**config.mk**
```make
export PLATFORM = asap7
export DESIGN_NAME = quadrature_decoder_flat
export DESIGN_NICKNAME = d
export VERILOG_FILES = /design/src/rtl/quadrature_decoder_if.sv /design/src/rtl/quadrature_decoder.sv /design/src/flat_wrapper.sv
export SDC_FILE = /design/constraint.sdc
export NUM_CORES = 1
export LEC_CHECK = 0
export ABC_AREA = 1
export BUFFER_PORTS_ARGS = -buffer_cell BUFx2_ASAP7_75t_R
export CAP_MARGIN = 20
export CORE_MARGIN = 1
export CORE_UTILIZATION = 57
export CORNER = BC
export DETAILED_ROUTE_END_ITERATION = 8
export GPL_TIMING_DRIVEN = 0
export HOLD_SLACK_MARGIN = 8.0
export PLACE_DENSITY = 0.78
export RECOVER_POWER = 50
export SLEW_MARGIN = 20
export SYNTH_ARGS = -nofsm -noshare
export SYNTH_HDL_FRONTEND = slang
export SYNTH_SLANG_ARGS = --single-unit
```
**constraint.sdc**
```tcl
# times in ps, capacitances in fF
create_clock -name clk -period 193 [get_ports clk]
set_clock_uncertainty 10 [all_clocks]
set_input_delay 19.3 -clock clk [delete_from_list [all_inputs] [get_ports clk]]
set_output_delay 19.3 -clock clk [all_outputs]
set_load 3 [all_outputs]
```
**src/rtl/quadrature_decoder_if.sv**
```systemverilog
// Bundles the raw phase inputs and decoded outputs of the quadrature front end.
interface quadrature_decoder_if;
   logic       a_in;
   logic       b_in;
   logic       step;
   logic       up_down;
   logic       err;
   logic [7:0] err_count;

   modport master (
      output a_in,
      output b_in,
      input  step,
      input  up_down,
      input  err,
      input  err_count
   );

   modport slave (
      input  a_in,
      input  b_in,
      output step,
      output up_down,
      output err,
      output err_count
   );
endinterface

```
**src/rtl/quadrature_decoder.sv**
```systemverilog
// Quadrature front end: synchronizes and glitch-filters raw A/B phases, then
// decodes the Gray sequence into step pulses, a held direction level, and an
// error pulse with saturating count for illegal double-edge transitions.
//
//   state   | meaning
//   --------+-----------------------------------------------------------
//   ST_INIT | settle after reset; prev tracks filtered {A,B}, no outputs
//   ST_RUN  | decode filtered {A,B} against prev every cycle
module quadrature_decoder #(
   parameter int unsigned FILTER_CYCLES = 3
) (
   input logic                clk,
   input logic                reset,
   quadrature_decoder_if.slave bus
);

   localparam logic [0:0] ST_INIT = 1'b0;
   localparam logic [0:0] ST_RUN  = 1'b1;

   // Filter flips on the cycle that would make the disagreement run reach FILTER_CYCLES.
   localparam logic [3:0] FILT_LAST = 4'(FILTER_CYCLES - 1);
   // INIT spans FILTER_CYCLES+3 edges: load FILTER_CYCLES+2 and leave at zero.
   localparam logic [4:0] INIT_LOAD = 5'(FILTER_CYCLES + 2);

   logic [1:0] sync_a;
   logic [1:0] sync_b;
   logic       filt_a;
   logic       filt_b;
   logic [3:0] cnt_a;
   logic [3:0] cnt_b;

   logic [0:0] state;
   logic [4:0] init_cnt;
   logic [1:0] prev;
   logic [1:0] cur;

   logic       step_r;
   logic       up_down_r;
   logic       err_r;
   logic [7:0] err_count_r;

   logic       is_step;
   logic       is_err;
   logic       step_up;

   // Two-flop synchronizers for the asynchronous phase inputs.
   always_ff @(posedge clk or negedge reset) begin
      if (!reset) begin
         sync_a <= 2'b00;
         sync_b <= 2'b00;
      end else begin
         sync_a <= {sync_a[0], bus.a_in};
         sync_b <= {sync_b[0], bus.b_in};
      end
   end

   // Phase A filter: flip only after a sustained disagreement.
   always_ff @(posedge clk or negedge reset) begin
      if (!reset) begin
         filt_a <= 1'b0;
         cnt_a  <= 4'd0;
      end else if (sync_a[1] == filt_a) begin
         cnt_a <= 4'd0;
      end else if (cnt_a == FILT_LAST) begin
         filt_a <= ~filt_a;
         cnt_a  <= 4'd0;
      end else begin
         cnt_a <= cnt_a + 4'd1;
      end
   end

   // Phase B filter: same rule as phase A.
   always_ff @(posedge clk or negedge reset) begin
      if (!reset) begin
         filt_b <= 1'b0;
         cnt_b  <= 4'd0;
      end else if (sync_b[1] == filt_b) begin
         cnt_b <= 4'd0;
      end else if (cnt_b == FILT_LAST) begin
         filt_b <= ~filt_b;
         cnt_b  <= 4'd0;
      end else begin
         cnt_b <= cnt_b + 4'd1;
      end
   end

   // Classify the filtered transition; up order is 00->10->11->01->00.
   always_comb begin
      cur     = {filt_a, filt_b};
      is_err  = ((cur ^ prev) == 2'b11);
      is_step = ((cur ^ prev) == 2'b01) || ((cur ^ prev) == 2'b10);
      step_up = 1'b0;
      case ({prev, cur})
         4'b00_10, 4'b10_11, 4'b11_01, 4'b01_00: step_up = 1'b1;
         default:                                 step_up = 1'b0;
      endcase
   end

   // Sequencer and registered outputs; prev always follows the filtered state.
   always_ff @(posedge clk or negedge reset) begin
      if (!reset) begin
         state       <= ST_INIT;
         init_cnt    <= INIT_LOAD;
         prev        <= 2'b00;
         step_r      <= 1'b0;
         up_down_r   <= 1'b1;
         err_r       <= 1'b0;
         err_count_r <= 8'd0;
      end else begin
         step_r <= 1'b0;
         err_r  <= 1'b0;
         prev   <= cur;
         case (state)
            ST_INIT: begin
               if (init_cnt == 5'd0) begin
                  state <= ST_RUN;
               end else begin
                  init_cnt <= init_cnt - 5'd1;
               end
            end
            default: begin
               if (is_err) begin
                  err_r <= 1'b1;
                  if (err_count_r != 8'hFF) begin
                     err_count_r <= err_count_r + 8'd1;
                  end
               end else if (is_step) begin
                  step_r    <= 1'b1;
                  up_down_r <= step_up;
               end
            end
         endcase
      end
   end

   assign bus.step      = step_r;
   assign bus.up_down   = up_down_r;
   assign bus.err       = err_r;
   assign bus.err_count = err_count_r;

endmodule

```
**src/flat_wrapper.sv**
```systemverilog
// flat-port wrapper written by rule: the top's interface ports become plain ports
module quadrature_decoder_flat 
#(
   parameter int unsigned FILTER_CYCLES = 3
)
  (clk, reset, bus_a_in, bus_b_in, bus_step, bus_up_down, bus_err, bus_err_count);
  quadrature_decoder_if bus_i ();
  input logic clk;
  input logic reset;
  input wire logic [$bits(bus_i.a_in)-1:0] bus_a_in;
  input wire logic [$bits(bus_i.b_in)-1:0] bus_b_in;
  output wire logic [$bits(bus_i.step)-1:0] bus_step;
  output wire logic [$bits(bus_i.up_down)-1:0] bus_up_down;
  output wire logic [$bits(bus_i.err)-1:0] bus_err;
  output wire logic [$bits(bus_i.err_count)-1:0] bus_err_count;
  assign bus_i.a_in = bus_a_in;
  assign bus_i.b_in = bus_b_in;
  assign bus_step = bus_i.step;
  assign bus_up_down = bus_i.up_down;
  assign bus_err = bus_i.err;
  assign bus_err_count = bus_i.err_count;
  quadrature_decoder #(.FILTER_CYCLES(FILTER_CYCLES)) u_core (.clk(clk), .reset(reset), .bus(bus_i));
endmodule
```
Word level (Yosys, flattened, before mapping). Index checks and enable logic that the tools add are counted.

Register bits after elaboration: 33. Output and inout bits: 11. Word-level logic and storage cells: 57.

Add/sub/neg operators: 4. Eq/ne operators: 12. Muxes and demuxes: 12. Bitwise gates (word level): 8. Reduce and logical (&&, ||, !) cells: 8.

Operator list (count): 4-bit two-way mux (4); 4-bit by 2-bit equality test with 1-bit output, second input constant (3); 4-bit by 1-bit adder with 4-bit output, second input constant (2); 8-bit by 1-bit adder with 8-bit output, second input constant (1); 4-bit equality test, second input constant (2); 1-bit two-way mux (8); 8-bit != test, second input constant (1); 1-bit NOT (7); 2-bit AND reduction (3); 3-bit AND reduction (2); 5-bit logical NOT (1); 5-bit by 1-bit subtractor with 5-bit output, second input constant (1); 2-bit equality test, second input constant (2); 4-bit by 3-bit equality test with 1-bit output, second input constant (1); 4-bit OR reduction (1); 1-bit equality test (2); 2-bit by 1-bit equality test with 1-bit output, second input constant (1); 2-bit XOR (1); 1-bit logical OR (1).

Logic depth before layout (Yosys ltp). Gate-level depths: netlist of the first run.

Depth after elaboration: 6. Gate-level depth with buffers: 6. Depth with buffers taken out: 6.

Worst setup path after synthesis of the first run. No wires, ideal clock.

Path kind: register -> register. From: register u_core.err_count_r[0], in the netlist u_core.bus.err_count[0]. To: register u_core.err_count_r[2], in the netlist u_core.bus.err_count[2]. Setup time: 15.2 ps. Arrival: 143.6 ps. Required time: 167.8 ps. Setup slack: 24.2 ps. Stages on the path, launching flop included: 7. Path buffers: 0. Cell sequence: DFFASRHQNx1 -> NOR2x2 -> NAND2x2 -> NOR2x2 -> INVx4 -> NAND2x2 -> OAI21x1.

Longest elaborated chain between the ends: 2. Elaborated cells on any way between the ends: 3.

RTL lines: start: declaration (RTL line quadrature_decoder.sv:40) `logic [7:0] err_count_r;`; start signal: assignment (RTL line quadrature_decoder.sv:125) `err_count_r <= err_count_r + 8'd1;`; parallel branches: the longest is 2 deep, another holds 8-bit by 1-bit adder with 8-bit output.

Several ways; the timed one is not identified. A chain may end at the register's enable or synchronous reset.

Final worst setup path of the first run.
From: register u_core.err_count_r[0], in the netlist u_core.bus.err_count[0]. To: register u_core.err_count_r[5], in the netlist u_core.bus.err_count[5].

Same word-level chain as after synthesis.

==> results of run 1 <==
[worst max-delay path: cells and delay by family (launching register included)]
| kind | cells | cell delay [ps] |
|---|---|---|
| compound gates | 1 | 12 |
| flops | 1 | 54 |
| simple gates | 4 | 76 |
| buf+inv | 1 | 12 |
[what timing repair did]
item | in CTS | in global routing
hold endpoints to repair | 35 | 0
setup buffers | 0 | 1
setup endpoints to repair | 0 | 1
hold buffers | 13 | 0
[sequential cells by signal, summed over array words and instances (netlist names)]
name and cells:
u_core.bus.err 1, u_core.bus.err_count 8, u_core.bus.step 1, u_core.bus.up_down 1, u_core.cnt_a 4, u_core.cnt_b 4
u_core.filt_a 1, u_core.filt_b 1, u_core.init_cnt 5, u_core.prev 2, u_core.state 1, u_core.sync_a 2
u_core.sync_b 2
[report_power, final]
part           internal (mW)  switching [mW]
Combinational          0.217           0.291
Clock                 0.0614          0.0852
Sequential             0.296          0.0603
[layout make-up]
type / count / area (um2)
tie: 33 / 1.44
sequential: 33 / 12.5
tap: 46 / 1.34
timing repair buffer: 28 / 2.06
buffer: 2 / 0.160
clock inverter: 1 / 0.0875
clock buffer: 6 / 0.539
inverter: 32 / 1.44
fill: 203 / 10.5
multi-input combinational: 87 / 9.81
[Yosys cell counts, types with 2 or more instances]
cell type     n  area, um2
NOR2x1       12       1.05
XOR2x2       11       1.76
INVx1        31       1.36
NOR3x1        2      0.321
AND4x1        2      0.204
AOI21x1       4      0.467
AO21x1        6      0.525
OAI21x1      15       1.75
NOR2x2        3      0.437
NAND2x2       3      0.437
AND2x2        6      0.525
DFFASRHQNx1  33       12.5
AND3x1        6      0.525
NAND3x1       3      0.481
NAND2x1      10      0.875
[per-stage QoR]
step	total power, mW	util, %	setup slack, ps	hold WS (ps)
finish	1.01	73.7	10.4	11.2
global route	1.05	73.7	2.56	10.1
CTS	1.01	73.4	7.55	9.48
detailed placement	0.860	69.5	10.8	10.4
global placement	0.849	69.5	15.6	10.4
floorplan	0.787	-	24.2	-16.5
[path summary, 6_finish.rpt]
kind / startpoint / endpoint / cells after the start
min reg2reg: u_core.sync_b[0] / u_core.sync_b[1] / 1
max: u_core.bus.err_count[0] / u_core.bus.err_count[5] / 6
min in group clk: bus_b_in / u_core.sync_b[0] / 5
max in group asynchronous: reset / u_core.state / 5
min: reset / u_core.init_cnt[2] / 5
max reg2reg: u_core.bus.err_count[0] / u_core.bus.err_count[5] / 6
[logic make-up after synthesis]
logic type,after synthesis,synth area share (%)
compound gates,26,11.9
xor+xnor,12,8.03
buf+inv,34,6.69
flops,33,52.2
other cells,1,0.182
simple gates,49,21.0
[layer usage]
| metal | track usage [%] | routed length, um | part of all wire, % | vias to the layer above |
|---|---|---|---|---|
| M7 | 0 | 0 | 0 | - |
| M6 | 0 | 0 | 0 | 0 |
| M5 | 2.38 | 9 | 2.7 | 0 |
| M4 | 2.80 | 23 | 6.9 | 16 |
| M3 | 14.1 | 182 | 55 | 47 |
| M2 | 13.1 | 117 | 35 | 782 |
| M1 | - | - | - | 572 |
==> flow_summary.json, run 1 <==
{
  "drtPass1Iterations": 3,
  "tritoncts": "done",
  "hold_viol": 0,
  "antennaDiodeCount": 0,
  "std_cell_rows": 23,
  "grt_pass1_vias": 1363,
  "clkLatencyLatePin_ps": 37,
  "fin_area_um2": 29.4,
  "clkSlewWorstSetupHoldPaths_ps": 22,
  "crit_path_end_kind": "flip-flop",
  "place_hpwl_um": 241,
  "yosysSeqAreaShare_pct": 52.2,
  "drtIter0Drc": 15,
  "overflow": 0,
  "p_leak_nw": 13.7,
  "drtAntennaViolNets": 0,
  "root_buffer": "BUFx2",
  "drive_gt1_share_pct": 28.8,
  "cts-resized-gates": 0,
  "hold_class": "in2async",
  "critPathMaxStageDelay_ps": 54,
  "status": "finished, final reports clean",
  "layout_common_cells": "BUFx2 (33), DFFASRHQNx1 (33), TIEHIx1 (33)",
  "min_period_ps": 183,
  "syn2layout_area_growth_pct": 22.6,
  "cp_max_fo": 8,
  "ys_types": 23,
  "ff2ff_setup_slack_ps": 10,
  "grt_pass1_wl_um": 580,
  "maxCapViolCount": 0,
  "cts_buffers": 5,
  "grt_util_all_layers_pct": 6.63,
  "coreArea_um2": 39.9,
  "cts_sinks": 33,
  "io_pins": 15,
  "power_density_nw_per_um2": 34400,
  "netlist_area_um2": 24.0,
  "gp_congestion": 0.495,
  "finalNetCount": 226,
  "via_count": 1417,
  "via_per_inst": 5.29,
  "synthCells": 155,
  "max_slew_margin_pct": 70.6,
  "dieHeight_um": 8.48,
  "synth_ff_type": "DFFASRHQNx1",
  "wirelength_um": 333,
  "crit_chain": "NOR2x2 > NAND2x2 > NOR2x2 > INVx4 > NAND2x2 > OAI21x1",
  "setup_viol": 0,
  "placed_area_um2": 27.7,
  "fin_setup_tns_ps": 0,
  "dieArea_um2": 72.0,
  "crit_slowest_cell": "DFFASRHQNx1",
  "arrival_ps": 196,
  "cp-start-kind": "flip-flop",
  "cts_max_level": 2,
  "rsz0062_at_grt": "false",
  "max-vdd-ir-drop_mv": 10.1,
  "fin_cells": 268,
  "synthArstFlopShare_pct": 100,
  "wire_per_inst_um": 1.24,
  "numPortBuffers": 14,
  "grt_max_degree": 31,
  "critPathRequiredTime_ps": 206,
  "slew_viol_final": 0,
  "max_freq_mhz": 5480,
  "avgSynthCellArea_um2": 0.155,
  "start_util_pct": 60.1,
  "drcViolationCount": 0,
  "dp_cells": 247,
  "ys_seq_elements": 33,
  "synth_warnings": 1,
  "fin_crit_sh_pct": 94.6,
  "die_x_um": 8.48,
  "clk_path_buf_depth": 2,
  "worst-setup-path-type": "reg2reg",
  "tightest_slew_ps": 94.0
}
Note: power is estimated with default switching activity, not from simulation.
==> inputs of run 2 (changes only) <==
--- a/config.mk
+++ b/config.mk
@@ -9,12 +9,11 @@
 export BUFFER_PORTS_ARGS = -buffer_cell BUFx2_ASAP7_75t_R
 export CAP_MARGIN = 20
 export CORE_MARGIN = 1
-export CORE_UTILIZATION = 57
+export CORE_UTILIZATION = 40
 export CORNER = BC
 export DETAILED_ROUTE_END_ITERATION = 8
 export GPL_TIMING_DRIVEN = 0
 export HOLD_SLACK_MARGIN = 8.0
-export PLACE_DENSITY = 0.78
 export RECOVER_POWER = 50
 export SLEW_MARGIN = 20
 export SYNTH_ARGS = -nofsm -noshare
==> run 2 against run 1 <==
Compared with the run above:
- clock power increased by 38%
- critical endpoint is now u_core.bus.err_count[4]
- die area grew 32%
- sequential cell count unchanged
==> flow_summary.json, run 2 (synthesized netlist as in run 1, its figures left out) <==
{
  "holdBufCountCts": 13,
  "drtAntennaViolNets": 0,
  "grt_use_m2_pct": 9.63,
  "cts-resized-gates": 0,
  "use_m4_pct": 1.94,
  "max-vdd-ir-drop_mv": 7.25,
  "p_int_uw": 624,
  "wirelength_um": 347,
  "layout_common_cells": "BUFx2 (33), DFFASRHQNx1 (33), TIEHIx1 (33)",
  "hold_class": "in2async",
  "crit_chain": "NOR2x2 > NAND2x2 > NOR2x2 > INVx4 > NAND2x2 > OAI21x1",
  "crit_slowest_cell": "DFFASRHQNx1",
  "drtPass1Iterations": 3,
  "power_frac_comb_pct": 47.1,
  "p_sw_share_pct": 41.1,
  "cp_max_fo": 8,
  "reg2reg_depth": 6,
  "status": "finished, final reports clean",
  "clkSlewWorstSetupHoldPaths_ps": 23,
  "hold_viol": 0,
  "dieHeight_um": 9.74,
  "cts_buffers": 5,
  "grt_util_all_layers_pct": 4.93,
  "via_per_inst": 5.18,
  "grt_max_degree": 31,
  "power_density_nw_per_um2": 35400,
  "cp_num_buf_inv": 1,
  "placed_area_um2": 28.0,
  "setup_viol": 0,
  "drtIter0Drc": 15,
  "die_x_um": 9.74,
  "clk_path_buf_depth": 2,
  "rsz0062_at_grt": "false",
  "cts_sinks": 33,
  "postCtsSetupRepairBufs": 0,
  "numPortBuffers": 14,
  "crit_path_end_kind": "flip-flop",
  "p_leak_nw": 13.9,
  "seqPwrFrac_pct": 33.7,
  "ff2ff_setup_slack_ps": 5,
  "clkLatencyLatePin_ps": 37,
  "maxCapViolCount": 0,
  "cp-start-kind": "flip-flop",
  "gp_congestion": 0.523,
  "fin_area_um2": 29.9,
  "dieArea_um2": 94.9,
  "top_usage_layer": "M3",
  "grt_pass1_vias": 1419,
  "overflow": 0,
  "root_buffer": "BUFx2",
  "slew_viol_final": 0,
  "min_period_ps": 188,
  "coreArea_um2": 58.0,
  "r2r-start": "u_core.bus.err_count[0]",
  "grt_pass1_wl_um": 607,
  "worst-setup-path-type": "reg2reg",
  "critPathRequiredTime_ps": 207,
  "max_slew_margin_pct": 70.0,
  "io_pins": 15,
  "wire_per_inst_um": 1.25,
  "drcViolationCount": 0,
  "fin_setup_tns_ps": 0,
  "finalNetCount": 225,
  "cp_top_family": "simple AND/OR/NAND/NOR gates",
  "largest_register_ffs": 8,
  "place_hpwl_um": 249,
  "max_freq_mhz": 5330,
  "r2r-end": "u_core.bus.err_count[4]",
  "std_cell_rows": 28,
  "start_util_pct": 41.3,
  "via_count": 1440,
  "arrival_ps": 202,
  "p_switching_uw": 435,
  "antennaDiodeCount": 0,
  "syn2layout_area_growth_pct": 24.8,
  "tightest_slew_ps": 96.0,
  "fin_crit_sh_pct": 97.2,
  "drive_gt1_share_pct": 28.8,
  "p_clk_share_pct": 19.2,
  "use_m3_pct": 10.4,
  "critPathMaxStageDelay_ps": 57,
  "tritoncts": "done",
  "cts_max_level": 2
}
==> run 2: cell count changes in the layout (fill, tap and decap cells not counted) <==
cell,before,now
BUFx12,0,1
BUFx3,2,1
BUFx8,1,2
INVx4,2,1
==> run 2: worst max-delay path by stage <==
stage | from | end | depth (start not counted)
final | u_core.bus.err_count[0] | u_core.bus.err_count[4] | 6
after global routing | u_core.bus.err_count[0] | u_core.bus.err_count[4] | 6
after CTS | u_core.bus.err_count[0] | u_core.bus.err_count[4] | 6
after detailed placement | u_core.bus.err_count[0] | u_core.bus.err_count[5] | 6
after global placement | u_core.bus.err_count[0] | u_core.bus.err_count[4] | 6
after floorplan | u_core.bus.err_count[0] | u_core.bus.err_count[2] | 6
==> run 2: power by group through the flow <==
| stage | logic, mW | registers [mW] | clock network, mW |
|---|---|---|---|
| global route | 0.523 | 0.360 | 0.213 |
| floorplan | 0.429 | 0.358 | 0 |
| CTS | 0.503 | 0.357 | 0.206 |
| finish | 0.499 | 0.357 | 0.203 |
| global placement | 0.487 | 0.362 | 0 |
| detailed placement | 0.497 | 0.364 | 0 |
==> run 2: layout make-up <==
cell class | count | area [um2]
clock buffers | 8 | 0.948
flip-flops and latches | 33 | 12.5
fillers | 284 | 28.1
repair buffers | 27 | 1.97
plain buffers | 2 | 0.160
inverters | 32 | 1.44
well taps | 56 | 1.63
multi-input cells | 87 | 9.81
tie cells | 33 | 1.44
==> run 2: worst min-delay path, delay by kind of cell <==
family / cells / cell delay (ps)
buffers and inverters: 5 / 61
==> run 2: metal layers <==
layer	vias up	wire, um
M1	571	-
M2	801	128
M3	55	187
M4	13	18
M5	0	13
M6	0	0
M7	-	0
==> run 2: stage by stage <==
stage	util, %	setup slack, ps	hold slack, ps	cells	total power [mW]
finish	51.6	5.42	10.6	278	1.06
global route	51.6	1.92	9.85	278	1.10
CTS	51.6	8.46	9.30	278	1.07
detailed placement	48.3	11.2	10.4	257	0.861
global placement	48.3	13.8	10.5	257	0.849
floorplan	-	24.2	-16.5	187	0.787
==> inputs of run 3 (changes only) <==
--- a/config.mk
+++ b/config.mk
@@ -6,15 +6,15 @@
 export NUM_CORES = 1
 export LEC_CHECK = 0
 export ABC_AREA = 1
-export BUFFER_PORTS_ARGS = -buffer_cell BUFx2_ASAP7_75t_R
 export CAP_MARGIN = 20
-export CORE_MARGIN = 1
 export CORE_UTILIZATION = 40
 export CORNER = BC
 export DETAILED_ROUTE_END_ITERATION = 8
+export DONT_BUFFER_PORTS = 1
 export GPL_TIMING_DRIVEN = 0
 export HOLD_SLACK_MARGIN = 8.0
 export RECOVER_POWER = 50
+export REMOVE_ABC_BUFFERS = 1
 export SLEW_MARGIN = 20
 export SYNTH_ARGS = -nofsm -noshare
 export SYNTH_HDL_FRONTEND = slang
==> run 3 against run 2 <==
Compared with the run above:
- clock power is 25% lower
- sequential power about the same
- largest cell class unchanged
- critical path depth shrank 2
==> flow_summary.json, run 3 (synthesized netlist as in run 1, its figures left out) <==
{
  "status": "finished, final reports clean",
  "wire_per_inst_um": 1.18,
  "max_freq_mhz": 5520,
  "power_frac_comb_pct": 48.4,
  "clkSlewWorstSetupHoldPaths_ps": 23,
  "slew_viol_final": 0,
  "std_cell_rows": 28,
  "cp-start-kind": "flip-flop",
  "place_hpwl_um": 233,
  "crit_path_end_kind": "flip-flop",
  "grt_pass1_wl_um": 560,
  "root_buffer": "BUFx2",
  "p_clk_share_pct": 15.5,
  "max-vdd-ir-drop_mv": 7.16,
  "clkLatencyLatePin_ps": 38,
  "seqPwrFrac_pct": 36.0,
  "tightest_slew_ps": 93.6,
  "coreArea_um2": 58.0,
  "cts_sinks": 33,
  "dieArea_um2": 94.9,
  "clk_path_buf_depth": 2,
  "hold_class": "in2async",
  "die_x_um": 9.74,
  "p_int_uw": 556,
  "arrival_ps": 194,
  "via_count": 1344,
  "drcViolationCount": 0,
  "io_pins": 15,
  "power_density_nw_per_um2": 34100,
  "fillCellCount": 285,
  "grt_max_degree": 31,
  "fin_crit_sh_pct": 93.8,
  "via_per_inst": 5.05,
  "hold_viol": 0,
  "cts-resized-gates": 0,
  "syn2layout_area_growth_pct": 20.1,
  "wirelength_um": 314,
  "tritoncts": "done",
  "whs_ps": 9.77,
  "largest_register_ffs": 8,
  "p_switching_uw": 426,
  "cp_max_fo": 7,
  "p_leak_nw": 12.9,
  "antennaDiodeCount": 0,
  "critPathRequiredTime_ps": 206,
  "start_util_pct": 41.3,
  "rsz0062_at_grt": "false",
  "layout_common_cells": "DFFASRHQNx1 (33), TIEHIx1 (33), INVx1 (31)",
  "dieHeight_um": 9.74,
  "p_sw_share_pct": 43.4,
  "grt_util_all_layers_pct": 4.53,
  "max_slew_margin_pct": 70.7,
  "drtIter0Drc": 11,
  "dp_cells": 241,
  "maxCapViolCount": 0,
  "numPortBuffers": 0,
  "setup_viol": 0,
  "worst-setup-path-type": "reg2reg",
  "fin_cells": 266,
  "grt_pass1_vias": 1318,
  "cts_buffers": 5,
  "overflow": 0,
  "drive_gt1_share_pct": 24.8,
  "drtPass1Iterations": 2,
  "cts_max_level": 2,
  "finalNetCount": 213,
  "gp_congestion": 0.526,
  "min_period_ps": 181,
  "fin_setup_tns_ps": 0,
  "total_power_uw": 983,
  "drtAntennaViolNets": 0
}
-- run 3: changes by cell type in the layout (fill, tap and decap cells not counted), sizes merged --
cell	previous run	this run
BUF	37	24
INV	32	33
-- run 3: worst paths after layout --
| check | startpoint | end | slack, ps | depth (start not counted) |
|---|---|---|---|---|
| min reg2reg | u_core.sync_a[0] | u_core.sync_a[1] | 21 | 1 |
| max in group asynchronous | reset | u_core.bus.err_count[6] | 120 | 5 |
| min in group clk | bus_b_in | u_core.sync_b[0] | 16 | 5 |
| min | reset | u_core.init_cnt[2] | 10 | 5 |
| max reg2reg | u_core.state | u_core.bus.err_count[0] | 12 | 4 |
| max | u_core.state | u_core.bus.err_count[0] | 12 | 4 |
-- run 3: final cells by class --
type,instances,area (um2),area share [%]
sequential,33,12.5,43.5
multi-input combinational,87,9.81,34.1
tap,56,1.63,5.67
inverter,32,1.44,5.02
tie,33,1.44,5.02
timing repair buffer,17,1.25,4.36
clock buffer,7,0.612,2.13
clock inverter,1,0.0729,0.253
-- run 3: what timing repair did --
| item | in CTS | in global routing |
|---|---|---|
| hold buffers | 16 | 0 |
| endpoints found under the hold margin | 35 | 0 |
| setup buffers | 0 | 1 |
| setup endpoints to repair | 0 | 1 |
-- run 3: critical path: stages, from the launching register on --
cell	delay [ps]
DFFASRHQNx1	69
INVx1	18
NAND3x1	40
NOR3x1	18
NOR2x1	9
-- run 3: routing by layer --
metal / vias to the layer above / GRT usage [%] / share of wire, % / wire length [um]
M5: 0 / 1.58 / 2.9 / 9
M1: 547 / - / - / -
M3: 38 / 8.90 / 52 / 164
M2: 747 / 9.38 / 38 / 119
M6: 0 / 0 / 0 / 0
M7: - / 0 / 0 / 0
M4: 12 / 2.32 / 6.4 / 20
-- run 3: stage by stage --
| step | setup WS [ps] | util (%) | cell area (um2) |
|---|---|---|---|
| after detailed placement | 10.1 | 46.3 | 26.8 |
| after global placement | 13.8 | 46.3 | 26.8 |
| final | 11.9 | 49.6 | 28.8 |
| after floorplan | 23.9 | - | 25.2 |
| after global routing | 6.04 | 49.6 | 28.8 |
| after CTS | 7.48 | 49.5 | 28.7 |
-- run 3: power groups by stage --
stage | combinational (mW) | clock [mW] | sequential, mW
2_1_floorplan | 0.429 | 0 | 0.358
3_3_place_gp | 0.451 | 0 | 0.362
3_5_place_dp | 0.459 | 0 | 0.364
4_1_cts | 0.472 | 0.156 | 0.357
5_1_grt | 0.498 | 0.163 | 0.358
6_report | 0.476 | 0.153 | 0.354
